<file path="src/rtl/magnitude_search_ctrl_if.sv">
// magnitude_search_ctrl_if: bundles the search controller's control handshake,
// its comparator probe (guess out, less/equal/greater in) and its result outputs.
// master = controller side, slave = environment (comparator + requester).
interface magnitude_search_ctrl_if #(
    parameter int unsigned WIDTH = 4
);
    localparam int unsigned CNT_W = $clog2(WIDTH + 2);

    logic             start;
    logic [WIDTH-1:0] Data_out_A;
    logic             less;
    logic             equal;
    logic             greater;
    logic             busy;
    logic             done;
    logic             error;
    logic [WIDTH-1:0] found_value;
    logic [CNT_W-1:0] step_count;

    modport master (
        input  start, less, equal, greater,
        output Data_out_A, busy, done, error, found_value, step_count
    );

    modport slave (
        output start, less, equal, greater,
        input  Data_out_A, busy, done, error, found_value, step_count
    );
endinterface

</file>
<file path="src/rtl/magnitude_search_ctrl.sv">
// magnitude_search_ctrl: binary-search initiator for a magnitude comparator.
// Drives successive guesses on Data_out_A, reads less/equal/greater back and
// recovers the comparator's B operand, flagging inconsistent answers.
// Optional macro CMP_RESULT_REG_EN: comparator with registered flags; each
// probe then takes a SETTLE cycle (present guess) and a SAMPLE cycle.
module magnitude_search_ctrl #(
    parameter int unsigned WIDTH = 4
) (
    input  logic                   clk,
    input  logic                   rst_n,
    magnitude_search_ctrl_if.master bus
);
    localparam int unsigned CNT_W = $clog2(WIDTH + 2);
    // lo/hi carry one extra bit so lo > hi and underflow are observable
    localparam int unsigned LW    = WIDTH + 1;
    localparam logic [LW-1:0] HI_INIT = LW'((2 ** WIDTH) - 1);

`ifdef CMP_RESULT_REG_EN
    typedef enum logic [1:0] {S_IDLE, S_SETTLE, S_SAMPLE, S_DONE} state_t;
`else
    typedef enum logic [1:0] {S_IDLE, S_PROBE, S_DONE} state_t;
`endif

    state_t           state_q, state_d;
    logic [LW-1:0]    lo_q, lo_d;
    logic [LW-1:0]    hi_q, hi_d;
    logic [WIDTH-1:0] guess_q, guess_d;
    logic [WIDTH-1:0] found_q, found_d;
    logic [CNT_W-1:0] step_q, step_d;
    logic             busy_q, busy_d;
    logic             done_q, done_d;
    logic             error_q, error_d;

    logic [LW-1:0]    new_lo;
    logic [LW-1:0]    new_hi;
    logic             flags_onehot;
    logic             less_bad;
    logic             greater_bad;

    function automatic logic [WIDTH-1:0] midpoint(input logic [LW-1:0] a,
                                                  input logic [LW-1:0] b);
        logic [LW:0] sum;
        sum = {1'b0, a} + {1'b0, b};
        return WIDTH'(sum >> 1);
    endfunction

    // Candidate bounds after the current answer and their consistency checks
    assign new_lo       = LW'(guess_q) + LW'(1);
    assign new_hi       = LW'(guess_q) - LW'(1);
    assign flags_onehot = $onehot({bus.less, bus.equal, bus.greater});
    assign less_bad     = (new_lo > hi_q);
    assign greater_bad  = new_hi[WIDTH] || (new_hi < lo_q);

    // Next-state and next-output logic
    always_comb begin
        state_d = state_q;
        lo_d    = lo_q;
        hi_d    = hi_q;
        guess_d = guess_q;
        found_d = found_q;
        step_d  = step_q;
        busy_d  = busy_q;
        done_d  = done_q;
        error_d = error_q;

        case (state_q)
            S_IDLE, S_DONE: begin
                if (bus.start) begin
                    lo_d    = '0;
                    hi_d    = HI_INIT;
                    guess_d = midpoint('0, HI_INIT);
                    step_d  = '0;
                    busy_d  = 1'b1;
                    done_d  = 1'b0;
                    error_d = 1'b0;
`ifdef CMP_RESULT_REG_EN
                    state_d = S_SETTLE;
`else
                    state_d = S_PROBE;
`endif
                end
            end
`ifdef CMP_RESULT_REG_EN
            S_SETTLE: begin
                state_d = S_SAMPLE;
            end
            S_SAMPLE: begin
`else
            S_PROBE: begin
`endif
                step_d = step_q + CNT_W'(1);
                if (!flags_onehot || (bus.less && less_bad) ||
                    (bus.greater && greater_bad)) begin
                    error_d = 1'b1;
                    found_d = '0;
                    busy_d  = 1'b0;
                    done_d  = 1'b1;
                    state_d = S_DONE;
                end else if (bus.equal) begin
                    found_d = guess_q;
                    busy_d  = 1'b0;
                    done_d  = 1'b1;
                    state_d = S_DONE;
                end else begin
                    if (bus.less) begin
                        lo_d    = new_lo;
                        guess_d = midpoint(new_lo, hi_q);
                    end else begin
                        hi_d    = new_hi;
                        guess_d = midpoint(lo_q, new_hi);
                    end
`ifdef CMP_RESULT_REG_EN
                    state_d = S_SETTLE;
`endif
                end
            end
            default: begin
                state_d = S_IDLE;
            end
        endcase
    end

    // State and output registers; reset aborts any search immediately
    always_ff @(posedge clk or negedge rst_n) begin
        if (!rst_n) begin
            state_q <= S_IDLE;
            lo_q    <= '0;
            hi_q    <= '0;
            guess_q <= '0;
            found_q <= '0;
            step_q  <= '0;
            busy_q  <= 1'b0;
            done_q  <= 1'b0;
            error_q <= 1'b0;
        end else begin
            state_q <= state_d;
            lo_q    <= lo_d;
            hi_q    <= hi_d;
            guess_q <= guess_d;
            found_q <= found_d;
            step_q  <= step_d;
            busy_q  <= busy_d;
            done_q  <= done_d;
            error_q <= error_d;
        end
    end

    assign bus.Data_out_A  = guess_q;
    assign bus.found_value = found_q;
    assign bus.step_count  = step_q;
    assign bus.busy        = busy_q;
    assign bus.done        = done_q;
    assign bus.error       = error_q;

endmodule
</file>
<file path="src/flat_wrapper.sv">
// flat-port wrapper written by rule: the top's interface ports become plain ports
module magnitude_search_ctrl_flat 
#(
    parameter int unsigned WIDTH = 4
)
  (clk, rst_n, bus_start, bus_less, bus_equal, bus_greater, bus_Data_out_A, bus_busy, bus_done, bus_error, bus_found_value, bus_step_count);
  magnitude_search_ctrl_if #(.WIDTH(WIDTH)) bus_i ();
  input  logic clk;
  input  logic rst_n;
  input wire logic [$bits(bus_i.start)-1:0] bus_start;
  input wire logic [$bits(bus_i.less)-1:0] bus_less;
  input wire logic [$bits(bus_i.equal)-1:0] bus_equal;
  input wire logic [$bits(bus_i.greater)-1:0] bus_greater;
  output wire logic [$bits(bus_i.Data_out_A)-1:0] bus_Data_out_A;
  output wire logic [$bits(bus_i.busy)-1:0] bus_busy;
  output wire logic [$bits(bus_i.done)-1:0] bus_done;
  output wire logic [$bits(bus_i.error)-1:0] bus_error;
  output wire logic [$bits(bus_i.found_value)-1:0] bus_found_value;
  output wire logic [$bits(bus_i.step_count)-1:0] bus_step_count;
  assign bus_i.start = bus_start;
  assign bus_i.less = bus_less;
  assign bus_i.equal = bus_equal;
  assign bus_i.greater = bus_greater;
  assign bus_Data_out_A = bus_i.Data_out_A;
  assign bus_busy = bus_i.busy;
  assign bus_done = bus_i.done;
  assign bus_error = bus_i.error;
  assign bus_found_value = bus_i.found_value;
  assign bus_step_count = bus_i.step_count;
  magnitude_search_ctrl #(.WIDTH(WIDTH)) u_core (.clk(clk), .rst_n(rst_n), .bus(bus_i));
endmodule
</file>
<file path="config.mk">
export PLATFORM = asap7
export DESIGN_NAME = magnitude_search_ctrl_flat
export DESIGN_NICKNAME = d
export VERILOG_FILES = /design/src/rtl/magnitude_search_ctrl_if.sv /design/src/rtl/magnitude_search_ctrl.sv /design/src/flat_wrapper.sv
export SDC_FILE = /design/constraint.sdc
export NUM_CORES = 1
export LEC_CHECK = 0
export BUFFER_PORTS_ARGS = -buffer_cell BUFx4_ASAP7_75t_R
export CAP_MARGIN = 20
export CORE_ASPECT_RATIO = 1.4
export CORE_MARGIN = 3
export CORE_UTILIZATION = 46
export CORNER = BC
export CTS_CLUSTER_DIAMETER = 20
export DETAILED_ROUTE_END_ITERATION = 12
export GPL_TIMING_DRIVEN = 1
export PLACE_DENSITY_LB_ADDON = 0.25
export SKIP_CTS_REPAIR_TIMING = 1
export SLEW_MARGIN = 20
export SYNTH_ARGS = -nofsm -noshare
export SYNTH_HDL_FRONTEND = slang
export SYNTH_SLANG_ARGS = --single-unit
</file>
<file path="constraint.sdc">
# times in ps, capacitances in fF
create_clock -name clk -period 860 [get_ports clk]
set_input_delay 258 -clock clk [delete_from_list [all_inputs] [get_ports clk]]
set_output_delay 258 -clock clk [all_outputs]
set_load 1 [all_outputs]
</file>
; Word level (Yosys, flattened, before mapping)
; Index checks and enable logic that the tools add are counted.
; W data, S select, Z words.
[word_totals]
register_bits = 26
[op_classes]
n_addsub = 7
n_lt_le_gt_ge = 2
n_eq_ne = 10
mux = 33
n_reduce_logical = 18
[op_table]
columns = operator, count
row1 = $mux W5, 8
row2 = $mux W4, 6
row3 = $pmux W5 S2, 2
row4 = $add A5 B5 Y5, 2
row5 = $ne A2 B2 Y1 const B, 5
row6 = $reduce_and A5 Y1, 2
row7 = $pmux W4 S2, 1
row8 = $mux W1, 7
row9 = $mux W2, 3
row10 = $pmux W1 S2, 3
row11 = $pmux W3 S2, 1
row12 = $reduce_and A2 Y1, 3
row13 = $reduce_and A3 Y1, 2
row14 = $add A4 B1 Y5 const B, 1
row15 = $gt A5 B5 Y1, 1
row16 = $lt A5 B5 Y1, 1
row17 = $sub A4 B1 Y5 const B, 1
row18 = $eq A2 B1 Y1 const B, 2
row19 = $pmux W2 S2, 1
row20 = $reduce_and A4 Y1, 1
row21 = $reduce_bool A2 Y1, 2
row22 = $add A3 B1 Y3 const B, 1
row23 = $logic_or A1 B1 Y1, 3
row24 = $mux W3, 1
row25 = 9 further kinds, 10

; Depth between registers and ports, before layout
; Gate-level depths: netlist of run 1.
[logic_depth]
ltp_word = 8
depth_mapped = 13
depth_no_buf = 12

; Worst setup path after synthesis of run 1
; OpenSTA, ideal clock, no wires.
[synth_timing]
path_kind = input-to-reg
startpoint = in bus_less
endpoint = reg u_core.lo_q[0]
t_arrival_ps = 403.7
required_time_ps = 845.1
path_slack_ps = 441.5
cell_stages = 7
path_buffers = 1
cell_sequence = BUFx3 > XOR2x2 > AO221x1 > AO21x2 > AND4x2 > OA211x2 > AO32x2
[synth_between]
elab_chain_len = 7
word_cells_on_any_way = 9
classes_between = 1 x add/sub / 3 x eq/ne / 5 x reduce/logical
[synth_lines]
columns = item, line_no
row1 = "start, declared", flat_wrapper.sv:11  ; input wire logic [$bits(bus_i.less)-1:0] bus_less;
row2 = $add A2 B1 Y2 (not written as such), magnitude_search_ctrl.sv:50  ; assign flags_onehot = $onehot({bus.less, bus.equal, bus.greater});
row3 = $eq A2 B1 Y1, magnitude_search_ctrl.sv:50
row4 = $logic_not A1 Y1, magnitude_search_ctrl.sv:92  ; if (!flags_onehot || (bus.less && less_bad) ||
row5 = $logic_or A1 B1 Y1 (2 in series), magnitude_search_ctrl.sv:92
row6 = $ne A2 B2 Y1 (no line), -
row7 = $reduce_and A5 Y1 (no line) (*), -
row8 = "end signal, assigned", magnitude_search_ctrl.sv:137  ; lo_q <= lo_d;
row9 = "end, declared", magnitude_search_ctrl.sv:25  ; logic [LW-1:0] lo_q, lo_d;
; Mark *: on every way between the ends. The rest lies on a longest branch, timed or not.
; A chain may end at the register's enable or synchronous reset.

; Worst setup path in the final report of run 1
[layout_timing]
startpoint = reg u_core.guess_q[1] (netlist: u_core.bus.Data_out_A[1])
endpoint = out bus_Data_out_A[1]
[layout_rtl]
columns = item, line_no
row1 = "start, declared", magnitude_search_ctrl.sv:27  ; logic [WIDTH-1:0] guess_q, guess_d;
row2 = "start signal, assigned", magnitude_search_ctrl.sv:139  ; guess_q <= guess_d;
row3 = "end, declared", flat_wrapper.sv:14  ; output wire logic [$bits(bus_i.Data_out_A)-1:0] bus_Data_out_A;
; No word-level cell between the ends.

==> results.txt, run 1 <==
Clock Latency Late Sink: 37 ps
Area Overhead vs Synth: 14.7%
Avg Cell Area, Syn: 0.135 µm²
CTS tree: done
Worst Tran Pin Value: 129 ps
fmax: 2.19 GHz
I/O pins: 20
Post-DP HPWL: 476 µm
Worst EP arrival: 200 ps
Detail Route Antenna Nets: 0
Final TNS setup: 0 ps
total power draw: 0.000137 W
Setup CP Type: reg -> out
die width: 12.7 µm
slew margin rel.: 0.598
Period minus WS final: 458 ps
Crit path max-delay family: flip-flops
crit-path cells: INVx1, BUFx4
P_leak: 18.8 nW
GR Util M4: 0.0115
Post-Syn Instances: 212
M2 global-route usage: 0.0739
final WL: 609 µm
drt pass-1 iters: 3
GRT overflow: 0
WP data required: 602 ps
maximum buffer depth of the clock tree: 2
fraction of registers with async set or reset after synthesis: 1.00
Power Density: 4190 nW/µm²
vias in the first global route: 1856
GP Congestion: 0.504
Buf/Inv on CP: 2
final setup vio count: 0
Root Buffer: BUFx2
unrepaired setup endpoints after global routing: false
Comb power frac: 0.435
Max-Cap Viols: 0
capturing element type of the critical path: primary output
starting utilization of the core area: 0.487
clock sink count: 26
sw frac: 0.366
sequential element share of the synthesized area: 0.345
Most used DFF post-synth: DFFASRHQNx1
clock-pin slew on the worst setup and hold paths: 31 ps
internal power: 0.0000872 W
Vias/cell: 6.43
Clock power frac: 0.171
CTS H-tree lvls: 1
die area: 194 µm²
Vias: 2027
CP Max Fanout: 16
sw power: 0.0000502 W
core area: 58.7 µm²
share of cells above drive strength 1: 0.301
Syn. warnings: 1
Die Height: 15.3 µm
M3 Use GR: 0.0851
Yosys reg bits: 26
GRT busiest layer: M3
WL per Instance: 1.93 µm
CP max-delay cell: DFFASRHQNx1
Buffers on Ports: 19
Hold Fails Final Rpt: 0
post-synth cell types: 43
Post-Syn Area: 28.6 µm²
total track usage: 0.0380
register share of total power: 0.394
Final Cycle Share: 0.532
CP startpoint kind: flip-flop
Num CTS Buffers: 3
Remaining DRCs: 0
antenna fix cells: 0
skew final: 3.77 ps
most common cell after layout, fill and taps aside: INVx1
DRT iter0 DRCs: 74
status: finished clean
Tightest Hold Check Type: reg -> reg
first-pass GRT wire length: 958 µm
row cnt: 33
Slowest Stage Delay on Critical Path: 95 ps
maximum VDD drop: 0.776 mV
pins over their slew limit: 0
most frequent cells in the layout: INVx1 (31), DFFASRHQNx1 (26), TIEHIx1 (26), AO21x1 (22), BUFx4 (19)
largest net degree at the start of global routing: 27
nets: 262
-- metal layers --
metal  wire length [µm]  vias to the layer above  share of wire
M6                    0                        0              0
M7                    0                        -              0
M2                  203                     1147           0.33
M1                    -                      759              -
M3                  331                      107           0.54
M5                   21                        0          0.034
M4                   52                       14          0.085
-- power by group through the flow --
stage | combinational [W] | sequential (W) | clock (W)
floorplan | 0.0000457 | 0.0000527 | 0
global placement | 0.0000600 | 0.0000553 | 0
detailed placement | 0.0000600 | 0.0000554 | 0
CTS | 0.0000603 | 0.0000542 | 0.0000238
global route | 0.0000631 | 0.0000548 | 0.0000248
finish | 0.0000598 | 0.0000541 | 0.0000235
-- per-stage QoR --
stage	area, µm²	util	setup WS (ps)	hold slack [ps]	instances
finish	32.8	0.559	402	38.7	315
global route	32.8	0.559	396	40.0	315
CTS	32.8	0.559	401	38.6	315
detailed placement	32.4	0.552	428	39.1	311
global placement	32.4	0.552	431	38.7	311
floorplan	29.7	-	441	37.6	237
-- registers in the layout (all words and copies together) (netlist names) --
signal	cells
u_core.hi_q	5
u_core.bus.Data_out_A	4
u_core.bus.error	1
u_core.bus.done	1
u_core.bus.busy	1
u_core.state_q	2
u_core.bus.found_value	4
u_core.lo_q	5
u_core.bus.step_count	3
-- synth_stat cells (2+ instances only) --
| master | n | share of area |
|---|---|---|
| AND2x2 | 8 | 0.024 |
| AND3x1 | 9 | 0.028 |
| AND4x1 | 6 | 0.021 |
| AO21x1 | 22 | 0.067 |
| AO21x2 | 2 | 0.0071 |
| AO32x2 | 4 | 0.018 |
| AOI21x1 | 3 | 0.012 |
| AOI22x1 | 2 | 0.010 |
| BUFx2 | 5 | 0.013 |
| BUFx6f | 4 | 0.020 |
| DFFASRHQNx1 | 26 | 0.34 |
| FAx1 | 6 | 0.043 |
| INVx1 | 31 | 0.047 |
| INVx2 | 3 | 0.0061 |
| MAJx2 | 2 | 0.0092 |
| NAND2x1 | 18 | 0.055 |
| OA21x2 | 11 | 0.039 |
| OA22x2 | 4 | 0.020 |
| OAI22x1 | 4 | 0.020 |
| OR2x2 | 3 | 0.0092 |
| OR3x1 | 7 | 0.021 |
| OR4x1 | 4 | 0.014 |
| XNOR2x1 | 2 | 0.012 |
| XNOR2x2 | 6 | 0.034 |
| XOR2x2 | 2 | 0.011 |
-- cell families after synthesis --
| kind of cell | Yosys count | synth area share |
|---|---|---|
| other | 1 | 0.00153 |
| buffers and inverters | 45 | 0.0938 |
| adder cells (fa/ha/maj) | 8 | 0.0520 |
| AND/OR/NAND/NOR | 62 | 0.212 |
| flip-flops | 26 | 0.345 |
| AO/OA/AOI/OAI | 60 | 0.240 |
| XOR/XNOR | 10 | 0.0571 |
-- worst paths after layout --
check                                           from                        end  slack [ps]  cells after the start
min in group asynchronous                      rst_n             u_core.lo_q[3]         223                      1
hold reg to reg            u_core.bus.found_value[0]  u_core.bus.found_value[0]          39                      1
setup reg to reg            u_core.bus.Data_out_A[1]   u_core.bus.Data_out_A[3]         516                     11
hold / removal             u_core.bus.found_value[0]  u_core.bus.found_value[0]          39                      1
max in group asynchronous                      rst_n   u_core.bus.Data_out_A[1]         619                      1
setup / recovery            u_core.bus.Data_out_A[1]          bus_Data_out_A[1]         402                      2
-- worst register-to-register path: cells and delay by family, from the launching register on --
family / cells / stage delay [ps]
adder cells (fa/ha/maj): 3 / 69
XOR/XNOR: 2 / 71
AO/OA/AOI/OAI: 3 / 37
flip-flops: 1 / 98
buffers and inverters: 1 / 14
AND/OR/NAND/NOR: 2 / 49
-- final cells by class --
cell class | count | area (µm²)
Fill cell | 327 | 25.9
Sequential cell | 26 | 9.86
Tap cell | 66 | 1.92
Inverter | 34 | 1.53
Clock buffer | 4 | 0.394
Multi-Input combinational cell | 140 | 16.0
Tie cell | 26 | 1.14
Timing Repair Buffer | 19 | 1.94
Power figures use the tool's default switching activity.
==> inputs of run 2 (changes only) <==
--- a/config.mk
+++ b/config.mk
@@ -5,6 +5,7 @@
 export SDC_FILE = /design/constraint.sdc
 export NUM_CORES = 1
 export LEC_CHECK = 0
+export ABC_AREA = 1
 export BUFFER_PORTS_ARGS = -buffer_cell BUFx4_ASAP7_75t_R
 export CAP_MARGIN = 20
 export CORE_ASPECT_RATIO = 1.4
==> constraint.sdc (replaced) <==
# times in ps, capacitances in fF
create_clock -name clk -period 460 [get_ports clk]
set_input_delay 138 -clock clk [delete_from_list [all_inputs] [get_ports clk]]
set_output_delay 138 -clock clk [all_outputs]
set_load 1 [all_outputs]
==> run 2 against run 1 <==
Compared with the run above:
- register-to-register slack worse by 410 ps
- clock skew fell by 0.053 ps
- worst setup slack lost 300 ps
- total power increased to 6.4 times the previous value
- worst hold slack better by 0.26 ps
- global-route usage increased by 0.26 points
- design area increased by 20%
- via count grew 15%
- largest power group unchanged
- highest routed layer unchanged
==> results.txt, run 2 <==
CP startpoint kind: flip-flop
clock sink count: 26
core area: 73.4 µm²
CP Max Fanout: 19
Power Density: 22400 nW/µm²
slew margin rel.: 0.446
GRT overflow: 0
Remaining DRCs: 0
Die Height: 16.3 µm
Final Cycle Share: 0.780
CTS tree: done
total track usage: 0.0406
Fin Hold WS: 39.0 ps
fmax: 2.79 GHz
starting utilization of the core area: 0.477
vias in the first global route: 2254
top post-synthesis cells by count: INVx1 (40), OAI21x1 (33), NAND2x1 (31)
final setup margin: 101 ps
flip-flop and latch area: 9.86 µm²
Num CTS Buffers: 3
antenna fix cells: 0
Tightest Hold Check Type: reg -> reg
DRT iter0 DRCs: 29
Final TNS setup: 0 ps
Post-DP HPWL: 588 µm
sequential element share of the synthesized area: 0.281
Hold Fails Final Rpt: 0
drt pass-1 iters: 4
nets: 317
most frequent cells in the layout: INVx1 (40), OAI21x1 (33), NAND2x1 (31), DFFASRHQNx1 (26), TIEHIx1 (26)
status: finished clean
clock-pin slew on the worst setup and hold paths: 31 ps
top flop regs: u_core.hi_q: 5 flops, u_core.lo_q: 5 flops
skew final: 3.72 ps
top post-synthesis cells by area: DFFASRHQNx1 (28%), OAI21x1 (11%), NAND3x1 (8.2%)
most common cell after layout, fill and taps aside: INVx1
largest net degree at the start of global routing: 27
post-synth cell types: 30
WP data required: 487 ps
unrepaired setup endpoints after global routing: false
Most used DFF post-synth: DFFASRHQNx1
Root Buffer: BUFx2
GP Congestion: 0.536
Setup CP Type: reg -> reg
CTS H-tree lvls: 1
Max-Cap Viols: 0
maximum buffer depth of the clock tree: 2
Worst Tran Pin Value: 177 ps
Area Overhead vs Synth: 12.4%
pins over their slew limit: 0
count leader, synth: INVx1
Buffers on Ports: 19
row cnt: 37
share of cells above drive strength 1: 0.201
Clock Latency Late Sink: 38 ps
Period minus WS final: 359 ps
Yosys reg bits: 26
final WL: 701 µm
post-synth top area cell: DFFASRHQNx1
area share of the largest cell type after synthesis: 0.281
Post-Syn Instances: 264
first-pass GRT wire length: 1140 µm
capturing element type of the critical path: flip-flop
Post-Syn Area: 35.0 µm²
Avg Cell Area, Syn: 0.133 µm²
Vias/cell: 6.16
die width: 13.4 µm
fraction of registers with async set or reset after synthesis: 1.00
pre-CTS setup slack: 97.2 ps
fillcell total: 395
total power draw: 0.000882 W
Vias: 2322
P_leak: 20.2 nW
Syn. warnings: 1
area of the multi-input gates: 21.5 µm²
Worst EP arrival: 386 ps
Detail Route Antenna Nets: 0
maximum VDD drop: 4.16 mV
final setup vio count: 0
die area: 218 µm²
I/O pins: 20
WL per Instance: 1.86 µm
[run 2: cell count changes after synthesis, moves of 10 or more]
cell	previous run	this run
AO21x1	22	8
AOI21x1	3	19
NAND2x1	18	31
NAND3x1	0	18
NOR2x1	1	17
OA21x2	11	1
OAI21x1	1	33
[run 2: final cells by class]
class	instances	area share
clock buffers	3	0.00555
multi-input cells	178	0.545
repair buffers	21	0.0566
tie cells	26	0.0289
inverters	49	0.0585
flip-flops and latches	26	0.250
well taps	74	0.0548
[run 2: stage by stage]
| stage | instances | util | area (µm²) |
|---|---|---|---|
| after floorplan | 289 | - | 36.1 |
| after global routing | 377 | 0.537 | 39.4 |
| after detailed placement | 374 | 0.534 | 39.2 |
| final | 377 | 0.537 | 39.4 |
| after global placement | 373 | 0.531 | 39.0 |
| after CTS | 377 | 0.537 | 39.4 |
[run 2: per-layer routing]
layer	vias to the layer above	GRT usage	wire length [µm]
M4	13	0.0152	67
M6	0	0	0
M7	-	0	0
M3	113	0.0905	394
M2	1319	0.0774	224
M1	877	-	-
M5	0	0.0116	15
[run 2: path summary, 6_finish.rpt]
kind                                            from                   endpoint  slack, ps  cells after the start
setup / recovery            u_core.bus.Data_out_A[1]             u_core.lo_q[3]        101                      9
hold / removal             u_core.bus.found_value[0]  u_core.bus.found_value[0]         39                      1
setup reg to reg            u_core.bus.Data_out_A[1]             u_core.lo_q[3]        101                      9
hold reg to reg            u_core.bus.found_value[0]  u_core.bus.found_value[0]         39                      1
max in group asynchronous                      rst_n   u_core.bus.step_count[1]        339                      1
min in group asynchronous                      rst_n  u_core.bus.found_value[0]        102                      1
[run 2: critical path, stage by stage (launching register included)]
cell and delay [ps]:
DFFASRHQNx1 94, NOR3x1 38, NAND2x2 25, XOR2x2 30
OAI21x1 12, OAI21x1 14, OAI21x1 13, OAI21x1 74
NAND3x1 21, NAND2x2 12
[run 2: where the power goes]
group	total [W]	switching [W]	internal (W)
Sequential	0.000183	0.0000569	0.000126
Clock	0.0000341	0.0000251	0.00000899
Combinational	0.000665	0.000419	0.000246
[run 2: cells by family (layout without fill, tap and decap cells)]
family,count (synthesis),count (layout),share of synthesized area
AOI/OAI and AO/OA,68,68,0.224
xor gates and xnor gates,11,11,0.0508
adders and majority gates,6,6,0.0350
buffers and inverters,59,73,0.104
DFF,26,26,0.281
other,1,26,0.00125
and+or+nand+nor,93,93,0.304
==> inputs of run 3 (changes only) <==
==> constraint.sdc (replaced) <==
# times in ps, capacitances in fF
create_clock -name clk -period 355 [get_ports clk]
set_input_delay 106.5 -clock clk [delete_from_list [all_inputs] [get_ports clk]]
set_output_delay 106.5 -clock clk [all_outputs]
set_load 1 [all_outputs]
==> run 3 against run 2 <==
Compared with the run above:
- worst hold slack got worse by 0.20 ps
- design area rose by 0.67%
- count of clock-buffer cells in the layout did not move
- combinational power rose by 32%
- utilization rose by 0.36 points
- flip-flop and latch count did not move
- first-iteration DRC count rose by 72%
- clock power rose by 29%
- via count rose by 0.78%
- non-clock buffer count rose by 3
- die area did not move
- sequential share of layout area fell by 0.17 points
==> results.txt, run 3 (synthesis results as in run 2) <==
status: finished clean
Design Area, Final: 39.6 µm²
P_leak: 20.4 nW
capturing element type of the critical path: flip-flop
most frequent cells in the layout: INVx1 (40), OAI21x1 (33), NAND2x1 (31), DFFASRHQNx1 (26), TIEHIx1 (26)
crit-path cells: NOR3x1, NAND2x2, XOR2x2, OAI21x1, OAI21x1, OAI21x1, OAI21x1, BUFx6f, NAND3x1, NAND2x2
Comb power frac: 0.762
first-pass GRT wire length: 1120 µm
GP Congestion: 0.537
core area: 73.4 µm²
cell depth of the worst setup path: 10
antenna fix cells: 0
fmax: 3.17 GHz
WL per Instance: 1.85 µm
Final Cycle Share: 0.890
Area Overhead vs Synth: 13.2%
CTS tree: done
hold_sp: u_core.bus.found_value[0]
CP startpoint kind: flip-flop
final setup vio count: 0
Clock Latency Late Sink: 39 ps
sw power: 0.000653 W
final setup margin: 39.1 ps
I/O pins: 20
CP Max Fanout: 15
GRT overflow: 0
unrepaired setup endpoints after global routing: false
Post-DP Area: 39.4 µm²
Vias/cell: 6.16
maximum buffer depth of the clock tree: 2
drt pass-1 iters: 4
DRT iter0 DRCs: 50
register share of total power: 0.200
Clock power frac: 0.038
Hold Fails Final Rpt: 0
Root Buffer: BUFx2
Worst EP arrival: 344 ps
Detail Route Antenna Nets: 0
Buffers on Ports: 19
Num CTS Buffers: 3
RR Startpoint: u_core.bus.Data_out_A[1]
Setup CP Type: reg -> reg
pins over their slew limit: 0
CTS H-tree lvls: 1
Remaining DRCs: 0
Register-to-Register Path Depth: 10
Period minus WS final: 316 ps
total power draw: 0.00115 W
most frequent CP cell: OAI21x1
Worst Tran Pin Value: 91.5 ps
die area: 218 µm²
share of cells above drive strength 1: 0.209
Tightest Hold Check Type: reg -> reg
skew final: 4.23 ps
Die Height: 16.3 µm
Vias: 2340
most common cell after layout, fill and taps aside: INVx1
Final TNS setup: 0 ps
Fin Hold WS: 38.8 ps
total track usage: 0.0403
WP data required: 383 ps
internal power: 0.000498 W
die width: 13.4 µm
Power Density: 29000 nW/µm²
nets: 320
largest net degree at the start of global routing: 27
pre-CTS setup slack: 45.4 ps
vias in the first global route: 2198
hold depth: 1
clock sink count: 26
slew margin rel.: 0.714
clock-pin slew on the worst setup and hold paths: 31 ps
Crit path max-delay family: simple AND/OR/NAND/NOR gates
Slowest Stage Delay on Critical Path: 83 ps
Setup crit start: u_core.bus.Data_out_A[1]
Post-DP HPWL: 599 µm
Buf/Inv on CP: 1
sw frac: 0.567
final WL: 703 µm
Max-Cap Viols: 0
row cnt: 37
top flop regs: u_core.hi_q: 5 flops, u_core.lo_q: 5 flops
starting utilization of the core area: 0.477
CP max-delay cell: DFFASRHQNx1
maximum VDD drop: 5.33 mV
==> run 3: worst reg2reg max path, stage by stage (launching register included) <==
cell and delay (ps):
DFFASRHQNx1 83, NOR3x1 39, NAND2x2 26, XOR2x2 31, OAI21x1 12, OAI21x1 14
OAI21x1 14, OAI21x1 30, BUFx6f 27, NAND3x1 22, NAND2x2 9
==> run 3: worst paths after layout <==
path,endpoint,slack [ps]
max reg2reg,u_core.lo_q[1],39
max,u_core.lo_q[1],39
min,u_core.bus.found_value[0],39
max in group asynchronous,u_core.bus.found_value[1],267
min reg2reg,u_core.bus.found_value[0],39
min in group asynchronous,u_core.hi_q[4],70
==> run 3: routing by layer <==
layer | wire length [µm] | up-vias | track usage
M7 | 0 | - | 0
M6 | 0 | 0 | 0
M5 | 21 | 0 | 0.0128
M4 | 64 | 13 | 0.0152
M3 | 382 | 89 | 0.0878
M2 | 234 | 1355 | 0.0780
M1 | - | 883 | -
==> run 3: final cells by class <==
| class | instances | area (µm²) |
|---|---|---|
| clock buffer | 3 | 0.219 |
| fill | 400 | 33.7 |
| inverter | 49 | 2.30 |
| multi-input combinational | 178 | 21.5 |
| sequential | 26 | 9.86 |
| tap | 74 | 2.16 |
| tie | 26 | 1.14 |
| timing repair buffer | 24 | 2.49 |
==> run 3: power groups by stage <==
| stage | logic [W] | clock network [W] | registers (W) |
|---|---|---|---|
| after CTS | 0.000884 | 0.0000450 | 0.000231 |
| after global placement | 0.000879 | 0 | 0.000233 |
| final | 0.000877 | 0.0000439 | 0.000230 |
| after floorplan | 0.000805 | 0 | 0.000201 |
| after global routing | 0.000922 | 0.0000468 | 0.000234 |
| after detailed placement | 0.000881 | 0 | 0.000234 |
==> run 3: per-stage QoR <==
| step | utilization | cells |
|---|---|---|
| final | 0.540 | 380 |
| after global routing | 0.540 | 380 |
| after CTS | 0.540 | 380 |
| after detailed placement | 0.537 | 377 |
| after global placement | 0.537 | 377 |
| after floorplan | - | 289 |
